$ cat src/rtl/sram_port_ctrl.sv
// Byte/halfword request front end for the single-port SPRAM with a 3-entry read response FIFO.
// The SRam port is driven combinationally from the request; read data is captured one cycle after accept.
module sram_port_ctrl (
  input  logic        clock,
  input  logic        reset_n,
  input  logic        req_valid,
  output logic        req_ready,
  input  logic        req_write,
  input  logic        req_size,
  input  logic [14:0] req_addr,
  input  logic [15:0] req_wdata,
  output logic        rsp_valid,
  input  logic        rsp_ready,
  output logic [15:0] rsp_rdata,
  output logic [13:0] mem_addr,
  output logic        mem_write_enable,
  output logic [3:0]  mem_write_mask,
  output logic [15:0] mem_data_inp,
  input  logic [15:0] mem_data_out
);

  // Handshake: a transfer happens on a rising clock edge where valid & ready are both high;
  // ready never looks at valid, and valid-side payload is only meaningful while valid is high.

  logic [1:0]  fifo_count;
  logic        rd_pending;
  logic [1:0]  lane_tag;
  logic [15:0] fifo_mem [3];
  logic [1:0]  wr_ptr;
  logic [1:0]  rd_ptr;
  logic [2:0]  occ;
  logic        acc;
  logic        push;
  logic        pop;
  logic [15:0] cap_data;

  function automatic logic [1:0] ptr_next(input logic [1:0] p);
    return (p == 2'd2) ? 2'd0 : p + 2'd1;
  endfunction

  // A read in flight reserves its FIFO slot, so accepts stop before the FIFO could overflow.
  assign occ       = {1'b0, fifo_count} + {2'b00, rd_pending};
  assign req_ready = reset_n & (occ < 3'd3);
  assign acc       = req_valid & req_ready;
  assign push      = rd_pending;
  assign pop       = rsp_valid & rsp_ready;

  assign mem_addr         = req_addr[14:1];
  assign mem_write_enable = acc & req_write;

  always_comb begin
    mem_write_mask = 4'b1111;
    mem_data_inp   = req_wdata;
    if (!req_size) begin
      mem_write_mask = req_addr[0] ? 4'b1100 : 4'b0011;
      mem_data_inp   = {req_wdata[7:0], req_wdata[7:0]};
    end
  end

  always_comb begin
    cap_data = mem_data_out;
    if (!lane_tag[1]) begin
      cap_data = lane_tag[0] ? {8'h00, mem_data_out[15:8]} : {8'h00, mem_data_out[7:0]};
    end
  end

  assign rsp_valid = (fifo_count != 2'd0);
  assign rsp_rdata = fifo_mem[rd_ptr];

  always_ff @(posedge clock or negedge reset_n) begin
    if (!reset_n) begin
      rd_pending <= 1'b0;
      lane_tag   <= 2'b00;
      fifo_count <= 2'd0;
      wr_ptr     <= 2'd0;
      rd_ptr     <= 2'd0;
      for (int i = 0; i < 3; i++) fifo_mem[i] <= 16'h0000;
    end else begin
      rd_pending <= acc & ~req_write;
      if (acc & ~req_write) lane_tag <= {req_size, req_addr[0]};
      if (push) begin
        fifo_mem[wr_ptr] <= cap_data;
        wr_ptr           <= ptr_next(wr_ptr);
      end
      if (pop) rd_ptr <= ptr_next(rd_ptr);
      case ({push, pop})
        2'b10:   fifo_count <= fifo_count + 2'd1;
        2'b01:   fifo_count <= fifo_count - 2'd1;
        default: fifo_count <= fifo_count;
      endcase
    end
  end

endmodule

$ cat config.mk
export PLATFORM = asap7
export DESIGN_NAME = sram_port_ctrl
export DESIGN_NICKNAME = d
export VERILOG_FILES = /design/src/rtl/sram_port_ctrl.sv
export SDC_FILE = /design/constraint.sdc
export NUM_CORES = 1
export LEC_CHECK = 0
export BUFFER_PORTS_ARGS = -buffer_cell BUFx4_ASAP7_75t_R
export CAP_MARGIN = 20
export CORE_MARGIN = 1
export CORE_UTILIZATION = 49
export CORNER = TC
export CTS_BUF_LIST = BUFx16f_ASAP7_75t_R
export DETAILED_ROUTE_END_ITERATION = 10
export PLACE_DENSITY_LB_ADDON = 0.05
export SYNTH_ARGS = -nofsm -noshare
export SYNTH_HDL_FRONTEND = slang
export SYNTH_SLANG_ARGS = --single-unit
$ cat constraint.sdc
# times in ps, capacitances in fF
create_clock -name clock -period 200 [get_ports clock]
set_input_delay 10 -clock clock [delete_from_list [all_inputs] [get_ports clock]]
set_output_delay 10 -clock clock [all_outputs]
set_load 1 [all_outputs]
==> flow_metrics.env, run 1 <==
export IMPL_chipHeight_um=12.50
export IMPL_min_period_over_period_pct=129.6
export IMPL_leakage_nw=56.87
export IMPL_first_global_vias=4122
export IMPL_hold_viol=0
export IMPL_clk_path_buf_depth=2
export IMPL_vias=4288
export IMPL_path_clk_slew_ps=10
export IMPL_setup_tns_ps=-1350
export IMPL_hold_start="rsp_ready"
export IMPL_grt_ovfl_total=0
export IMPL_rows=38
export IMPL_tightest_slew_ps=186.9
export IMPL_fmax_ghz=3.860
export IMPL_wire_per_inst_um=2.239
export IMPL_clkLatencyLatePin_ps=47
export IMPL_reg2reg_from="push"
export IMPL_post_route_util_pct=67.08
export IMPL_grt_util_all_layers_pct=10.81
export IMPL_post_route_min_period_ps=259.1
export IMPL_dieArea_um2=156.2
export IMPL_setup_viol=68
export IMPL_fin_nets=571
export IMPL_cts_htree_levels=3
export IMPL_drt_wl_total_mm=1.339
export IMPL_ant_nets=0
export IMPL_worstPathRequired_ps=190
export IMPL_crit_type="reg2out"
export IMPL_core_area_um2=106.9
export IMPL_cts_buffers_inserted=9
export IMPL_yosys_register_bits=57
export IMPL_first_pass_iters=4
export IMPL_cts_sinks=57
export IMPL_drive_gt1_share_pct=45.40
export IMPL_p_per_area_mw_per_mm2=32160
export IMPL_port_buffers=77
export IMPL_fin_area_um2=71.73
export IMPL_rsz0062_at_grt="yes"
export IMPL_start_util_pct=50.49
export IMPL_drc=0
export IMPL_ys_warn_count=1
export IMPL_slew_limit_headroom_pct=41.58
export IMPL_finClkSkew_ps=3.579
export IMPL_initialDrtViolationCount=88
export IMPL_post_dp_cell_area_um2=65.23
export IMPL_crit_path_start="rd_ptr[0]"
export IMPL_dp_hpwl_um=906.3
export IMPL_io_pins=106
export IMPL_min_path_type="in2reg"
export IMPL_maxSlewViolCount=0
export IMPL_critical_path_peak_fanout=18
export IMPL_drv_cap=0
export IMPL_cts_tree="built"
export IMPL_antenna_cells=0
export IMPL_grt_pass1_wl_mm=2.075
export IMPL_place_congestion=0.5543
export IMPL_grt_max_degree=58
export IMPL_synth_cell_area_um2=53.99
export IMPL_ys_seq_area_share_pct=40.02
export IMPL_synth_cells=377
export IMPL_area_growth_pct=32.86
export IMPL_synth_cell_types=30
export IMPL_cp_end_kind="primary output"
export IMPL_status="finished, violations left"
export IMPL_cts_root_buf="BUFx16f"
export IMPL_vias_per_cell=7.171
export IMPL_finalWorstSetupSlack_ps=-59.10
export IMPL_die_x_um=12.50
export IMPL_cp_start_kind="register"
export IMPL_ir_drop_v=0.01425
export IMPL_violations="setup timing"
export IMPL_cp_arrival_ps=249
export IMPL_synth_area_per_cell_um2=0.1432
==> metrics by stage <==
step | hold slack [ps] | power [mW] | setup slack, ps | cells
after floorplan | -11.16 | 1.435 | 0.7315 | 433
after global placement | 20.02 | 1.744 | -10.12 | 563
final | 12.34 | 2.307 | -59.10 | 598
after detailed placement | 20.02 | 1.755 | -12.19 | 563
after global routing | 12.78 | 2.382 | -64.24 | 598
after CTS | 11.55 | 2.288 | -57.55 | 595
==> cells by family after synthesis <==
family	synth area share [%]
AO/OA/AOI/OAI	31.27
buffers and inverters	13.72
AND/OR/NAND/NOR	14.31
flip-flops	40.02
XOR/XNOR	0.5941
other	0.08102
==> metal layers <==
layer  share of wire (%)  global-route usage, %  wire, um
M7                     0                      0         0
M6                     0                 0.1244         0
M5                   4.0                  3.573        54
M4                    13                  3.586       169
M3                    50                  22.81       667
M2                    33                  22.71       447
==> state kept, by name, summed over array words and instances (netlist names) <==
signal	cells
rd_ptr	2
fifo_count	2
lane_tag	2
fifo_mem	48
push	1
wr_ptr	2
==> path summary, 6_finish.rpt <==
kind | slack [ps] | end | depth (start not counted)
worst min-delay path | 12 | rd_ptr[1] | 3
min in group asynchronous | 19 | push | 2
worst min register to register | 71 | fifo_mem[26] | 2
max in group asynchronous | 133 | fifo_mem[0] | 2
worst max-delay path | -59 | rsp_rdata[0] | 5
worst max register to register | -15 | fifo_mem[9] | 6
==> power by group <==
group	total [mW]	leakage (nW)	switching (mW)	internal, mW
Sequential	0.635	9.63	0.0821	0.553
Combinational	1.20	42.4	0.525	0.675
Clock	0.472	4.89	0.158	0.314
==> cells in the mapped netlist <==
library cell	number	area share, %
AND5x1	16	3.5
INVx5	1	0.19
BUFx12f	2	0.97
XNOR2x2	1	0.30
INVx4	1	0.16
AOI21x1	2	0.43
AND4x1	11	2.1
AO31x2	8	3.5
BUFx4f	1	0.22
XOR2x2	1	0.30
BUFx3	13	2.1
NAND2x1	21	3.4
OA31x2	24	9.7
OR2x2	1	0.16
DFFASRHQNx1	57	40
OAI21x1	11	2.4
OR3x1	3	0.49
NOR2x2	1	0.27
INVx3	1	0.14
AND3x1	14	2.3
INVx1	46	3.7
TIEHIx1	1	0.081
OA21x2	15	2.8
OR4x1	3	0.57
AO21x2	11	2.1
AND2x2	10	1.6
OA211x2	12	2.6
BUFx6f	5	1.4
AO21x1	48	7.8
BUFx2	36	4.9
==> timing repair <==
item,4_1_cts,5_1_grt
setup endpoints to repair,68,73
gates resized for setup,41,14
pin swaps,17,12
setup buffers,12,6
cloned,4,0
endpoints found under the hold margin,1,0
hold buffers,2,0
==> critical path: stages, from the launching register on <==
cell         delay [ps]
DFFASRHQNx1          72
BUFx6f               35
NAND2x1              12
OA211x2              36
AO21x1               24
BUFx4f               19
==> layout by cell type, fill, tap and decap left out, types with 14 or more instances in the layout <==
| master | n |
|---|---|
| AND3x1 | 14 |
| AND5x1 | 15 |
| AO21x1 | 48 |
| BUFx3 | 24 |
| BUFx4 | 61 |
| BUFx4f | 16 |
| BUFx6f | 26 |
| DFFASRHQNx1 | 57 |
| INVx1 | 46 |
| NAND2x1 | 19 |
| OA21x2 | 15 |
| OA31x2 | 24 |
| TIEHIx1 | 57 |
==> final cells by class <==
| type | instances | area, um^2 |
|---|---|---|
| Fill cell | 551 | 35.20 |
| Multi-Input combinational cell | 214 | 25.38 |
| Sequential cell | 57 | 21.61 |
| Timing Repair Buffer | 130 | 14.39 |
| Clock buffer | 9 | 2.887 |
| Tie cell | 57 | 2.493 |
| Inverter | 49 | 2.420 |
| Tap cell | 76 | 2.216 |
| Clock inverter | 6 | 0.3353 |
Note: power is estimated with default switching activity, not from simulation.
==> run 2: changes to the inputs <==
Settings changed: CORE_UTILIZATION 49 to 51, CTS_BUF_LIST BUFx16f_ASAP7_75t_R to BUFx4_ASAP7_75t_R.
==> flow_metrics.env, run 2 (same netlist as run 1, synthesis figures left out) <==
export IMPL_post_place_ws_ps=-21.17
export IMPL_fin_area_um2=72.03
export IMPL_wire_per_inst_um=2.183
export IMPL_cts_buffers_inserted=9
export IMPL_min_period_over_period_pct=139.0
export IMPL_min_path_type="in2reg"
export IMPL_finClkSkew_ps=3.776
export IMPL_worstPathRequired_ps=190
export IMPL_grt_max_degree=58
export IMPL_p_per_area_mw_per_mm2=29610
export IMPL_crit_type="reg2out"
export IMPL_ir_drop_v=0.01249
export IMPL_final_cell_mix="67 x BUFx4, 57 x DFFASRHQNx1, 57 x TIEHIx1"
export IMPL_dp_hpwl_um=878.5
export IMPL_vias_per_cell=6.998
export IMPL_cts_root_buf="BUFx4"
export IMPL_drc=0
export IMPL_maxSlewViolCount=0
export IMPL_first_global_vias=4024
export IMPL_critical_path_peak_fanout=6
export IMPL_r2r_cells=6
export IMPL_grt_pass1_wl_mm=2.039
export IMPL_vias=4325
export IMPL_leakage_nw=55.63
export IMPL_worstHoldPathCells=4
export IMPL_slew_limit_headroom_pct=44.71
export IMPL_grt_ovfl_total=0
export IMPL_largest_reg_flops=48
export IMPL_ant_nets=0
export IMPL_grt_util_all_layers_pct=10.81
export IMPL_setup_viol=70
export IMPL_drv_cap=0
export IMPL_finalWorstSetupSlack_ps=-78.08
export IMPL_status="finished, violations left"
export IMPL_cp_cell_sequence="BUFx6f, BUFx12f, NAND2x2, OA211x2, AO21x1, BUFx4f"
export IMPL_die_x_um=12.29
export IMPL_total_power_mw=2.132
export IMPL_place_congestion=0.5358
export IMPL_dieArea_um2=151.0
export IMPL_cts_sinks=57
export IMPL_setup_tns_ps=-1600
export IMPL_cp_start_kind="register"
export IMPL_path_clk_slew_ps=20
export IMPL_cts_htree_levels=3
export IMPL_cts_tree="built"
export IMPL_io_pins=106
export IMPL_clkLatencyLatePin_ps=61
export IMPL_hold_viol=0
export IMPL_drive_gt1_share_pct=49.26
export IMPL_rows=37
export IMPL_timing_rr_end="fifo_mem[9]"
export IMPL_start_util_pct=52.67
export IMPL_crit_path_start="rd_ptr[0]"
export IMPL_cp_end_kind="primary output"
export IMPL_rsz0062_at_grt="yes"
export IMPL_post_route_min_period_ps=278.1
export IMPL_crit_path_end="rsp_rdata[8]"
export IMPL_reg2reg_from="push"
export IMPL_initialDrtViolationCount=91
export IMPL_crit_family="buffers and inverters"
export IMPL_crit_cells=6
export IMPL_crit_buf_inv=3
export IMPL_fin_nets=593
export IMPL_antenna_cells=0
export IMPL_dpl_cell_count=555
export IMPL_tightest_slew_ps=176.9
export IMPL_port_buffers=77
export IMPL_fmax_ghz=3.596
export IMPL_first_pass_iters=3
export IMPL_fin_cells=618
export IMPL_slowest_stage="DFFASRHQNx1"
export IMPL_chipHeight_um=12.29
export IMPL_area_growth_pct=33.40
export IMPL_violations="setup timing"
export IMPL_crit_path_max_incr_delay_ps=65
export IMPL_clk_path_buf_depth=2
export IMPL_cp_arrival_ps=268
export IMPL_rrSetupSlack_ps=-16
export IMPL_final_common_cell="BUFx4"
export IMPL_core_area_um2=102.5
export IMPL_drt_wl_total_mm=1.349
export IMPL_top_register="fifo_mem"
export IMPL_post_dp_cell_area_um2=64.18
export IMPL_fillers=543
run 2: worst min path at each step:
stage / startpoint / endpoint / slack [ps]
floorplan: reset_n / fifo_count[0] / -11
CTS: req_addr[0] / lane_tag[0] / 3
finish: req_write / lane_tag[0] / 4
global route: req_write / lane_tag[0] / 1
global placement: req_addr[12] / mem_addr[11] / 20
detailed placement: req_addr[12] / mem_addr[11] / 20
run 2: report_power, final:
| group | total (mW) | switching (mW) | internal, mW | leakage [nW] |
|---|---|---|---|---|
| Clock | 0.212 | 0.124 | 0.0879 | 1.38 |
| Sequential | 0.635 | 0.0866 | 0.548 | 9.63 |
| Combinational | 1.29 | 0.560 | 0.725 | 44.6 |
run 2: stage by stage:
| stage | hold slack [ps] | utilization, % |
|---|---|---|
| detailed placement | 20.02 | 62.62 |
| global route | 1.479 | 70.27 |
| finish | 3.525 | 70.27 |
| CTS | 3.123 | 69.08 |
| global placement | 20.02 | 62.62 |
| floorplan | -11.16 | - |
run 2: final cells by class:
cell class	instances	area [um^2]	share of cell area, %
timing repair inverter	1	0.07290	0.1012
clock buffer	9	0.9185	1.275
clock inverter	6	0.3499	0.4858
multi-input combinational	214	25.73	35.73
sequential	57	21.61	30.00
tie	57	2.493	3.462
tap	74	2.158	2.996
timing repair buffer	151	16.26	22.57
inverter	49	2.435	3.381
run 2: worst min-delay path, cell delays in order:
cell	delay, ps
BUFx4	21
INVx1	7
AND4x1	18
OA21x2	24
run 2: routing by layer:
| metal | GRT usage, % | up-vias | wire [um] |
|---|---|---|---|
| M3 | 21.35 | 354 | 657 |
| M7 | 0 | - | 0 |
| M2 | 24.21 | 2329 | 447 |
| M6 | 0 | 0 | 0 |
| M4 | 3.909 | 76 | 190 |
| M1 | - | 1564 | - |
| M5 | 3.683 | 2 | 54 |
run 2: repair_timing:
action | CTS | global route
endpoints found under the hold margin | 37 | 0
gates cloned | 7 | 3
setup buffers | 11 | 5
hold buffers | 22 | 0
endpoints found under the setup margin | 67 | 72
resized for setup | 63 | 21
pin swaps | 23 | 23
==> run 3: changes to the inputs <==
Settings changed: CORE_UTILIZATION 51 to 30.
==> flow_metrics.env, run 3 (same netlist as run 1, synthesis figures left out) <==
export IMPL_final_cell_mix="69 x BUFx4, 57 x DFFASRHQNx1, 57 x TIEHIx1"
export IMPL_maxSlewViolCount=0
export IMPL_crit_path_frequent_cell="BUFx12f"
export IMPL_crit_type="reg2out"
export IMPL_grt_util_all_layers_pct=7.468
export IMPL_ant_nets=0
export IMPL_min_period_over_period_pct=137.8
export IMPL_port_buffers=77
export IMPL_dpl_cell_count=586
export IMPL_ir_drop_v=0.004912
export IMPL_core_area_um2=176.5
export IMPL_setup_viol=73
export IMPL_seqPwrFrac_pct=29.2
export IMPL_cp_arrival_ps=266
export IMPL_drc=0
export IMPL_cts_buffers_inserted=9
export IMPL_area_growth_pct=36.54
export IMPL_fin_nets=597
export IMPL_finalWorstSetupSlack_ps=-75.64
export IMPL_vias=4275
export IMPL_rrSetupSlack_ps=-26
export IMPL_place_congestion=0.5535
export IMPL_chipHeight_um=15.42
export IMPL_hold_start="req_addr[0]"
export IMPL_hold_viol=0
export IMPL_finClkSkew_ps=4.191
export IMPL_fin_area_um2=73.72
export IMPL_total_power_mw=2.164
export IMPL_vias_per_cell=6.607
export IMPL_combPwrFrac_pct=60.3
export IMPL_top_register="fifo_mem"
export IMPL_start_util_pct=30.60
export IMPL_clk_path_buf_depth=2
export IMPL_p_int_mw=1.388
export IMPL_io_pins=106
export IMPL_hold_end="lane_tag[0]"
export IMPL_setup_tns_ps=-2354
export IMPL_tightest_slew_ps=185.5
export IMPL_cp_cell_sequence="BUFx6f, BUFx12f, BUFx12f, NAND2x2, OA21x2, AO21x1, BUFx4f"
export IMPL_post_route_min_period_ps=275.6
export IMPL_antenna_cells=0
export IMPL_die_x_um=15.42
export IMPL_fillers=896
export IMPL_rows=49
export IMPL_grt_max_degree=58
export IMPL_first_pass_iters=3
export IMPL_cp_end_kind="primary output"
export IMPL_fmax_ghz=3.628
export IMPL_path_clk_slew_ps=21
export IMPL_dieArea_um2=237.6
export IMPL_cts_sinks=57
export IMPL_fin_cells=647
export IMPL_drv_cap=0
export IMPL_timing_rr_end="fifo_mem[37]"
export IMPL_final_common_cell="BUFx4"
export IMPL_p_per_area_mw_per_mm2=29350
export IMPL_crit_path_max_incr_delay_ps=62
export IMPL_initialDrtViolationCount=125
export IMPL_drt_wl_total_mm=1.484
export IMPL_worstHoldPathCells=3
export IMPL_slew_limit_headroom_pct=42.02
export IMPL_critical_path_peak_fanout=8
export IMPL_dp_hpwl_mm=1.020
export IMPL_first_global_vias=3928
export IMPL_grt_pass1_wl_mm=2.196
export IMPL_cts_tree="built"
export IMPL_crit_buf_inv=4
export IMPL_cts_htree_levels=3
export IMPL_cts_root_buf="BUFx4"
export IMPL_slowest_stage="DFFASRHQNx1"
export IMPL_crit_path_start="rd_ptr[0]"
export IMPL_largest_reg_flops=48
export IMPL_r2r_cells=6
export IMPL_min_path_type="in2reg"
export IMPL_clkLatencyLatePin_ps=62
export IMPL_crit_family="buffers and inverters"
export IMPL_wire_per_inst_um=2.294
export IMPL_grt_ovfl_total=0
export IMPL_worstPathRequired_ps=190
export IMPL_drive_gt1_share_pct=49.36
export IMPL_post_dp_cell_area_um2=65.90
export IMPL_leakage_nw=57.05
export IMPL_cp_start_kind="register"
export IMPL_hold_ws_ps=5.336
export IMPL_switchingPower_mw=0.7758
export IMPL_status="finished, violations left"
export IMPL_p_sw_share_pct=35.86
export IMPL_reg2reg_from="push"
export IMPL_p_clk_share_pct=10.5
export IMPL_rsz0062_at_grt="yes"
export IMPL_violations="setup timing"
-- run 3: cell types whose count changed in the layout (fill, tap and decap cells not counted), moves of 2 or more --
cell,change
AND5x1,-2
AND5x2,+2
BUFx12f,+2
BUFx3,+5
BUFx4,+2
BUFx4f,-3
INVx2,-2
INVx3,+2
NAND2x1,+4
NAND2x2,-4
-- run 3: final cells by class --
| type | count | area, um^2 | area share (%) |
|---|---|---|---|
| clock buffers | 9 | 0.9185 | 1.246 |
| clock inverters | 7 | 0.4666 | 0.6329 |
| inverters | 49 | 2.464 | 3.343 |
| multi-input cells | 214 | 25.91 | 35.15 |
| flip-flops and latches | 57 | 21.61 | 29.31 |
| well taps | 98 | 2.858 | 3.877 |
| tie cells | 57 | 2.493 | 3.382 |
| repair buffers | 156 | 17.00 | 23.06 |
-- run 3: power groups by stage --
stage / Sequential (mW) / Combinational [mW] / Clock (mW)
global placement: 0.639 / 1.13 / 0
CTS: 0.632 / 1.22 / 0.231
detailed placement: 0.640 / 1.14 / 0
floorplan: 0.627 / 0.808 / 0
finish: 0.631 / 1.30 / 0.228
global route: 0.640 / 1.37 / 0.244
-- run 3: worst max-delay path by stage --
stage / endpoint / slack, ps / depth (start not counted)
2_1_floorplan: fifo_mem[13] / 0.7 / 5
3_3_place_gp: rsp_rdata[8] / -8 / 5
3_5_place_dp: rsp_rdata[8] / -10 / 5
4_1_cts: rsp_rdata[8] / -80 / 5
5_1_grt: rsp_rdata[13] / -85 / 7
6_report: rsp_rdata[13] / -76 / 7
-- run 3: metal layers --
layer  part of all wire (%)  global-route usage, %  wire, um  up-vias
M7                        0                      0         0        -
M1                        -                      -         -     1573
M4                      7.1                  2.038       106       78
M2                       42                  17.77       626     2393
M6                        0                      0         0        0
M3                       47                  13.96       692      231
M5                      3.9                  2.846        58        0
-- run 3: through the flow --
step                util, %  setup slack [ps]
floorplan                 -            0.7315
global placement      37.35            -7.942
detailed placement    37.35            -10.03
CTS                   40.55            -80.50
global route          41.77            -85.31
finish                41.77            -75.64
-- run 3: repair_timing --
| item | in CTS | in global routing |
|---|---|---|
| resized for setup | 47 | 27 |
| setup buffers | 11 | 5 |
| cloned | 3 | 4 |
| hold endpoints to repair | 51 | 0 |
| hold buffers | 22 | 0 |
| pin swaps | 5 | 13 |
| setup endpoints to repair | 64 | 72 |
-- run 3: worst min-delay path: stages --
cell,delay [ps]
BUFx4,21
OR4x1,16
OA21x2,17
